**config.mk**
```make
export PLATFORM = ihp-sg13g2
export DESIGN_NAME = usr_seq_ctrl
export DESIGN_NICKNAME = d
export VERILOG_FILES = /design/src/rtl/usr_seq_ctrl.sv
export SDC_FILE = /design/constraint.sdc
export NUM_CORES = 1
export LEC_CHECK = 0
export ABC_AREA = 1
export BUFFER_PORTS_ARGS = -buffer_cell sg13g2_buf_4
export CAP_MARGIN = 40
export CORE_MARGIN = 17
export CORE_UTILIZATION = 46
export CTS_CLUSTER_SIZE = 8
export DETAILED_ROUTE_END_ITERATION = 12
export HOLD_SLACK_MARGIN = 0.12
export PLACE_DENSITY_LB_ADDON = 0.15
export RECOVER_POWER = 100
export SLEW_MARGIN = 15
export SYNTH_ARGS = -nofsm -noshare
export SYNTH_HDL_FRONTEND = slang
export SYNTH_SLANG_ARGS = --single-unit
```
**constraint.sdc**
```tcl
create_clock -name clk -period 0.8 [get_ports clk]
set_input_delay 0.08 -clock clk [delete_from_list [all_inputs] [get_ports clk]]
set_output_delay 0.08 -clock clk [all_outputs]
set_load 0.02 [all_outputs]
```
**src/rtl/usr_seq_ctrl.sv**
```systemverilog
// Command sequencer for the universal shift register.
// Drives ctrl/d cycle by cycle and reports completion with a done pulse.
module usr_seq_ctrl #(
  parameter int WIDTH = 8,
  parameter int CNT_W = 4
) (
  input  logic             clk,
  input  logic             reset,
  input  logic             cmd_valid,
  output logic             cmd_ready,
  input  logic [1:0]       cmd_op,
  input  logic [WIDTH-1:0] cmd_data,
  input  logic [CNT_W-1:0] cmd_count,
  input  logic             ser_in,
  output logic [1:0]       usr_ctrl,
  output logic [WIDTH-1:0] usr_d,
  input  logic [WIDTH-1:0] usr_q,
  output logic             busy,
  output logic             done,
  output logic [WIDTH-1:0] result
);

  localparam logic [1:0] OP_LOAD = 2'b00;
  localparam logic [1:0] OP_SHL  = 2'b01;
  localparam logic [1:0] OP_SHR  = 2'b10;
  localparam logic [1:0] OP_ROT  = 2'b11;

  typedef enum logic [1:0] {
    IDLE,
    LOAD,
    SHIFT,
    DONE
  } state_t;

  state_t           state, state_nx;
  logic [CNT_W-1:0] cnt, cnt_nx;
  logic [1:0]       op_q;
  logic [WIDTH-1:0] data_q;
  logic [CNT_W-1:0] count_q;
  logic             accept;

  assign accept = cmd_valid && cmd_ready;

  always_ff @(posedge clk or posedge reset) begin
    if (reset) begin
      state <= IDLE;
      cnt   <= '0;
    end else begin
      state <= state_nx;
      cnt   <= cnt_nx;
    end
  end

  always_ff @(posedge clk or posedge reset) begin
    if (reset) begin
      op_q    <= OP_LOAD;
      data_q  <= '0;
      count_q <= '0;
    end else if (accept) begin
      op_q    <= cmd_op;
      data_q  <= cmd_data;
      count_q <= cmd_count;
    end
  end

  always_comb begin
    state_nx = state;
    cnt_nx   = cnt;
    case (state)
      IDLE: begin
        if (accept) begin
          if (cmd_op == OP_LOAD || cmd_op == OP_ROT) begin
            state_nx = LOAD;
          end else if (cmd_count != '0) begin
            state_nx = SHIFT;
            cnt_nx   = cmd_count;
          end else begin
            state_nx = DONE;
          end
        end
      end
      LOAD: begin
        if (op_q == OP_ROT && count_q != '0) begin
          state_nx = SHIFT;
          cnt_nx   = count_q;
        end else begin
          state_nx = DONE;
        end
      end
      SHIFT: begin
        cnt_nx = cnt - CNT_W'(1);
        if (cnt == CNT_W'(1)) state_nx = DONE;
      end
      DONE:    state_nx = IDLE;
      default: state_nx = IDLE;
    endcase
  end

  // Outputs decode registered state; ser_in/usr_q feed usr_d in SHIFT only
  always_comb begin
    cmd_ready = (state == IDLE);
    busy      = (state != IDLE);
    done      = (state == DONE);
    result    = '0;
    usr_ctrl  = 2'b00;
    usr_d     = '0;
    case (state)
      LOAD: begin
        usr_ctrl = 2'b11;
        usr_d    = data_q;
      end
      SHIFT: begin
        case (op_q)
          OP_SHL: begin
            usr_ctrl = 2'b01;
            usr_d[0] = ser_in;
          end
          OP_SHR: begin
            usr_ctrl       = 2'b10;
            usr_d[WIDTH-1] = ser_in;
          end
          default: begin
            usr_ctrl = 2'b01;
            usr_d[0] = usr_q[WIDTH-1];
          end
        endcase
      end
      DONE:    result = usr_q;
      default: ;
    endcase
  end

endmodule

```
==> impl_metrics.json, run 1 <==
{
  "metal2_length_mm": 3.52,
  "cts_tree": "done",
  "hold_depth": 4,
  "worstPathRequired_ps": 720,
  "status": "finished, violations left",
  "hpwl_mm": 4.10,
  "viasPerCell": 5.32,
  "swShare_pct": 32.3,
  "postRouteAntennaNets": 0,
  "wl_metal3_mm": 1.79,
  "cts.htree.levels": 2,
  "mostFrequentLayoutCells": "29 x nand2_1, 27 x buf_4, 21 x buf_1, 21 x buf_8, 18 x dfrbpq_1",
  "syn_area_per_cell_um2": 14.2,
  "cp-start-kind": "flop",
  "die_h_um": 102,
  "setup_viol": 41,
  "power_density_nw_per_um2": 1560,
  "setup_ws_ps": -188,
  "crit_fanout": 3,
  "hold_path.class": "primary input to flop",
  "dp_cells": 216,
  "worstPathArrival_ps": 910,
  "synth-xor-area-share_pct": 0,
  "vdd_drop_max_v": 0.0139,
  "fillers": 140,
  "rsz0062_at_grt": "true",
  "finalHoldViolCount": 0,
  "diodes": 0,
  "fin_crit_sh_pct": 124,
  "drtIter0Drc": 169,
  "grt_pass1_vias": 1349,
  "io_pins": 47,
  "post_drt_wl_per_cell_um": 22.9,
  "cap_violations": 0,
  "vias": 1309,
  "p_seq_share_pct": 39.4,
  "finalMaxSlewViolations": 0,
  "area_growth_syn_to_layout_pct": 71.5,
  "finalClockSkew_ps": 4.94,
  "numPortBuffers": 46,
  "switching_power_mw": 1.85,
  "wl_mm": 5.64,
  "power_mw": 5.72,
  "multi_input_area_um2": 1100,
  "p_int_mw": 3.87,
  "drc": 0,
  "r2r_slack_ps": -180,
  "synthMuxAreaShare_pct": 7.65,
  "synth_warnings": 1,
  "final_cells": 246,
  "yosys.area_share.simple_pct": 32.3,
  "ys_seq_elements": 20,
  "min_from": "cmd_valid",
  "clkSlewWorstSetupHoldPaths_ps": 60,
  "drtPass1Iterations": 4,
  "timing.rr.start": "state[1]",
  "grt_max_degree": 9,
  "fin_util_pct": 84.2,
  "synthDistinctLibCells": 17,
  "timing.hold.ws_ps": 164,
  "core_um2": 4350,
  "slew_headroom_pct": 89.7,
  "gp_congestion": 0.493,
  "regArea_um2": 983,
  "numCtsBuffers": 5,
  "die_area_um2": 10400,
  "synth_compound_area_share_pct": 7.22,
  "max_freq_mhz": 1010,
  "grt_usage_pct": 7.51,
  "clock_latency_ps": 200,
  "wl_metal4_um": 302,
  "violations": "negative setup slack",
  "rows": 17,
  "synthCells": 150,
  "final_common_cell": "nand2_1",
  "total_leakage_power_nw": 90.6,
  "clock-root-buffer": "buf_2",
  "die_w_um": 102,
  "drv_fanout": 0,
  "synth_comb_area_leader": "simple AND/OR/NAND/NOR gates",
  "min_to": "state[0]",
  "clockPowerShare_pct": 6.9,
  "drive_gt1_share_pct": 42.7,
  "tightest_slew_ps": 257,
  "initial_core_util_pct": 49.1,
  "rr_worst_depth": 8,
  "grt_overflow_total": 0,
  "cts_sinks": 20,
  "path_class": "flop to primary output",
  "worstSetupEndpointType": "primary output",
  "r2r_end": "cnt[3]",
  "fin_crit_ps": 988,
  "syn_nets": 176,
  "grt_pass1_wl_mm": 8.72,
  "layout.nets": 271,
  "synthesis.area_um2": 2140,
  "combPwrFrac_pct": 53.7,
  "yosysSeqAreaShare_pct": 45.9,
  "antenna_found_initial": 0,
  "clockBufferDepth": 2,
  "n_tap_cell": 0
}
==> how the worst max path moves through the flow <==
| stage | depth (start not counted) | end | slack, ps | startpoint |
|---|---|---|---|---|
| global route | 5 | usr_d[0] | -300 | state[1] |
| detailed placement | 7 | cnt[1] | -70 | state[1] |
| CTS | 6 | usr_d[0] | -180 | state[0] |
| finish | 6 | usr_d[0] | -190 | state[0] |
| global placement | 7 | cnt[2] | -40 | state[1] |
| floorplan | 5 | op_q[1] | -30 | state[1] |
==> metrics by stage <==
step           setup TNS [ps]  instance area, um^2  setup WS [ps]
2_1_floorplan            -185                 2200          -25.0
3_5_place_dp             -671                 3010          -69.1
5_1_grt                 -8530                 3660           -295
6_report                -5440                 3660           -188
4_1_cts                 -4710                 3530           -178
3_3_place_gp             -181                 3010          -42.0
==> flip-flops by register name (all words and copies together) (netlist names) <==
name and count:
cnt 4, count_q 4, data_q 8, op_q 2, state 2
==> critical path, cell delays in order, from the launching register on <==
cell and delay (ps):
dfrbpq_2 210, inv_4 30, nand2_2 100, a21oi_2 100, nand3_1 80, o21ai_1 60
buf_4 130
==> cell usage after synthesis <==
cell type	number	area [um^2]
nand2_1	33	240
nand2_2	2	21.8
inv_1	14	76.2
nor2_1	14	102
mux2_1	9	163
nand3_1	9	81.6
nor2_2	5	54.4
nor3_1	2	18.1
nor2b_1	15	136
nand3b_1	1	12.7
o21ai_1	6	54.4
inv_2	4	29.0
dfrbpq_1	20	980
buf_4	3	43.5
nand2b_1	1	9.07
a21oi_1	11	99.8
nand2b_2	1	14.5
==> cells by family (layout without fill, tap and decap cells) <==
| logic type | Yosys count | count (layout) |
|---|---|---|
| buf+inv | 21 | 117 |
| compound gates | 17 | 17 |
| mux | 9 | 9 |
| flops | 20 | 20 |
| simple gates | 83 | 83 |
==> timing repair <==
item,in CTS,in global routing
endpoints found under the setup margin,37,41
hold buffers,14,0
resized for setup,32,22
endpoints found under the hold margin,14,0
pin swaps,11,10
setup buffers,8,3
==> layout make-up <==
cell class,count,area share (%)
Clock buffer,8,1.83
Inverter,18,3.32
Multi-Input combinational cell,109,30.1
Sequential cell,20,26.8
Timing Repair Buffer,91,37.9
==> power by group through the flow <==
stage                     Sequential [mW]  Clock (mW)  Combinational (mW)
after floorplan                      2.22           0                1.44
after global placement               2.25           0                2.27
after detailed placement             2.27           0                2.35
after CTS                            2.25       0.388                2.81
after global routing                 2.30       0.445                3.33
final                                2.25       0.392                3.07
==> layer usage <==
layer / track usage (%) / share of wire (%)
Metal5: 0 / 0.43
Metal3: 9.08 / 32
Metal4: 0 / 5.4
Metal2: 23.0 / 62
No activity file was read; power rests on OpenSTA's default activity.
==> run 2: changes to the inputs <==
--- a/config.mk
+++ b/config.mk
@@ -5,7 +5,6 @@
 export SDC_FILE = /design/constraint.sdc
 export NUM_CORES = 1
 export LEC_CHECK = 0
-export ABC_AREA = 1
 export BUFFER_PORTS_ARGS = -buffer_cell sg13g2_buf_4
 export CAP_MARGIN = 40
 export CORE_MARGIN = 17
==> run 2 against run 1 <==
Global-route usage is 2.3 points higher. Worst hold slack better by 6.4 ps. First-iteration DRC count is 2.4% lower. Via count is 15% higher. Worst setup slack worse by 190 ps. The run still ends with negative setup slack unresolved. Power is 0.45% higher. Flip-flop and latch count stayed put. Utilization is 6.0 points higher. Register-to-register slack worse by 200 ps. Fmax is 16% lower.
==> impl_metrics.json, run 2 <==
{
  "ys_top_cells_by_count": "20 x dfrbpq_1, 20 x mux2_1, 17 x and2_1",
  "violations": "negative setup slack",
  "status": "finished, violations left",
  "p_seq_share_pct": 38.9,
  "drive_gt1_share_pct": 40.9,
  "wl_mm": 8.01,
  "worstPathRequired_ps": 880,
  "grt_pass1_wl_mm": 10.9,
  "post_drt_wl_per_cell_um": 33.8,
  "grt_usage_pct": 9.85,
  "worstSetupStartpoint": "count_q[1]",
  "setup_viol": 41,
  "switching_power_mw": 1.76,
  "cp_slowest_cell": "a221oi_1",
  "clock-root-buffer": "buf_2",
  "ys_seq_elements": 20,
  "slew_headroom_pct": 89.5,
  "synth_top_area_share_pct": 45.9,
  "cts_sinks": 20,
  "total_leakage_power_nw": 85.9,
  "synthesis.area_um2": 2130,
  "cp-start-kind": "flop",
  "area_growth_syn_to_layout_pct": 83.9,
  "fin_crit_sh_pct": 147,
  "max_freq_mhz": 849,
  "final_common_cell": "buf_1",
  "synth_warnings": 1,
  "crit_fanout": 6,
  "die_w_um": 102,
  "worstPathArrival_ps": 1260,
  "place_area_um2": 3100,
  "top_register": "data_q",
  "clockPowerShare_pct": 6.2,
  "grt_pass1_vias": 1486,
  "postRouteAntennaNets": 0,
  "synth_flop_cell": "dfrbpq_1",
  "die_area_um2": 10400,
  "io_pins": 47,
  "yosysSeqAreaShare_pct": 45.9,
  "drc": 0,
  "mostFrequentLayoutCells": "38 x buf_1, 33 x buf_8, 25 x buf_4",
  "synthCells": 121,
  "rsz0062_at_grt": "true",
  "n_tap_cell": 0,
  "numPortBuffers": 46,
  "hold_path.class": "primary input to flop",
  "numCtsBuffers": 5,
  "fin_crit_ps": 1180,
  "syn_area_per_cell_um2": 17.6,
  "path_cells": "or4_1, a221oi_1, nor3_2, buf_8, and2_1, a21o_1",
  "rows": 17,
  "design_area_um2": 3920,
  "initial_core_util_pct": 49.1,
  "combPwrFrac_pct": 54.8,
  "worstSetupEndpointType": "flop",
  "largest_reg_flops": 8,
  "antenna_found_initial": 0,
  "die_h_um": 102,
  "wl_metal4_mm": 1.21,
  "power_density_nw_per_um2": 1460,
  "vias": 1505,
  "reg_top3": "data_q (8), cnt (4), count_q (4)",
  "synth_area_leaders": "dfrbpq_1 46%, mux2_1 17%, and2_1 7.2%",
  "place_ws_ps": -179,
  "viasPerCell": 6.35,
  "r2r_slack_ps": -380,
  "drtIter0Drc": 165,
  "min_to": "op_q[1]",
  "r2r_end": "cnt[3]",
  "rr_worst_depth": 6,
  "cts.htree.levels": 2,
  "drtPass1Iterations": 4,
  "swShare_pct": 30.6,
  "tightest_slew_ps": 263,
  "syn_nets": 147,
  "setup_ws_ps": -378,
  "grt_max_degree": 9,
  "clockBufferDepth": 2,
  "layout.nets": 265,
  "finalMaxSlewViolations": 0,
  "finalClockSkew_ps": 16.2,
  "p_int_mw": 3.99,
  "timing.rr.start": "count_q[1]",
  "hold_depth": 3,
  "fillers": 103,
  "clkSlewWorstSetupHoldPaths_ps": 70,
  "synthDistinctLibCells": 29,
  "core_um2": 4350,
  "grt_overflow_total": 0,
  "hpwl_mm": 4.21,
  "yosysTopAreaCell": "dfrbpq_1",
  "cts_tree": "done",
  "path_class": "flop to flop",
  "metal2_length_mm": 3.77,
  "diodes": 0,
  "clock_latency_ps": 200,
  "critPathMaxStageDelay_ps": 260,
  "min_from": "cmd_op[1]",
  "wl_metal3_mm": 3.03,
  "gp_congestion": 0.573,
  "drv_fanout": 0,
  "finalHoldViolCount": 0,
  "cap_violations": 0,
  "vdd_drop_max_v": 0.00983
}
[run 2: per-layer routing]
layer	vias to the layer above	global-route usage, %	part of all wire [%]
Metal5	-	0	0
Metal3	137	13.5	38
Metal1	670	-	-
Metal2	698	27.1	47
Metal4	0	0.840	15
[run 2: power groups by stage]
stage / sequential, mW / combinational [mW] / clock [mW]
3_3_place_gp: 2.19 / 1.98 / 0
4_1_cts: 2.20 / 2.75 / 0.352
3_5_place_dp: 2.22 / 2.04 / 0
2_1_floorplan: 2.21 / 1.20 / 0
5_1_grt: 2.27 / 3.33 / 0.392
6_report: 2.24 / 3.15 / 0.358
[run 2: timing repair]
action / in CTS / in global routing
hold endpoints to repair: 9 / 0
hold buffers: 9 / 0
setup endpoints to repair: 40 / 41
setup buffers: 16 / 8
gates resized for setup: 48 / 16
pin swaps: 23 / 10
[run 2: metrics by stage]
step | setup TNS, ps | cells | util [%] | hold slack, ps | total power [mW]
2_1_floorplan | -1930 | 121 | - | 211 | 3.41
3_3_place_gp | -3770 | 202 | 71.2 | 274 | 4.17
3_5_place_dp | -4360 | 202 | 71.2 | 275 | 4.26
4_1_cts | -7710 | 231 | 87.3 | 126 | 5.30
5_1_grt | -12430 | 237 | 90.2 | 161 | 5.99
6_report | -10180 | 237 | 90.2 | 170 | 5.74
[run 2: cells by family after synthesis]
| logic type | after synthesis | synth area share, % |
|---|---|---|
| compound gates | 21 | 10.1 |
| xor+xnor | 2 | 1.36 |
| buf+inv | 10 | 4.93 |
| flops | 20 | 45.9 |
| mux | 20 | 17.0 |
| simple gates | 48 | 20.7 |
[run 2: final cells by class]
type / instances / area (um^2) / area share, %
clock buffers: 5 / 45.4 / 1.16
inverters: 5 / 54.4 / 1.39
multi-input cells: 91 / 1100 / 28.0
flip-flops and latches: 20 / 985 / 25.1
repair buffers: 116 / 1740 / 44.4
[run 2: critical path, delay by kind of cell (launching register included)]
family | cells | cell delay (ps)
AND/OR/NAND/NOR | 3 | 390
AO/OA/AOI/OAI | 2 | 360
flip-flops | 1 | 210
buffers and inverters | 1 | 90
[run 2: worst max-delay path by stage]
stage / to / cells past startpoint
2_1_floorplan: op_q[1] / 6
3_3_place_gp: cnt[2] / 5
3_5_place_dp: cnt[3] / 5
4_1_cts: usr_d[7] / 8
5_1_grt: cnt[3] / 6
6_report: cnt[3] / 6
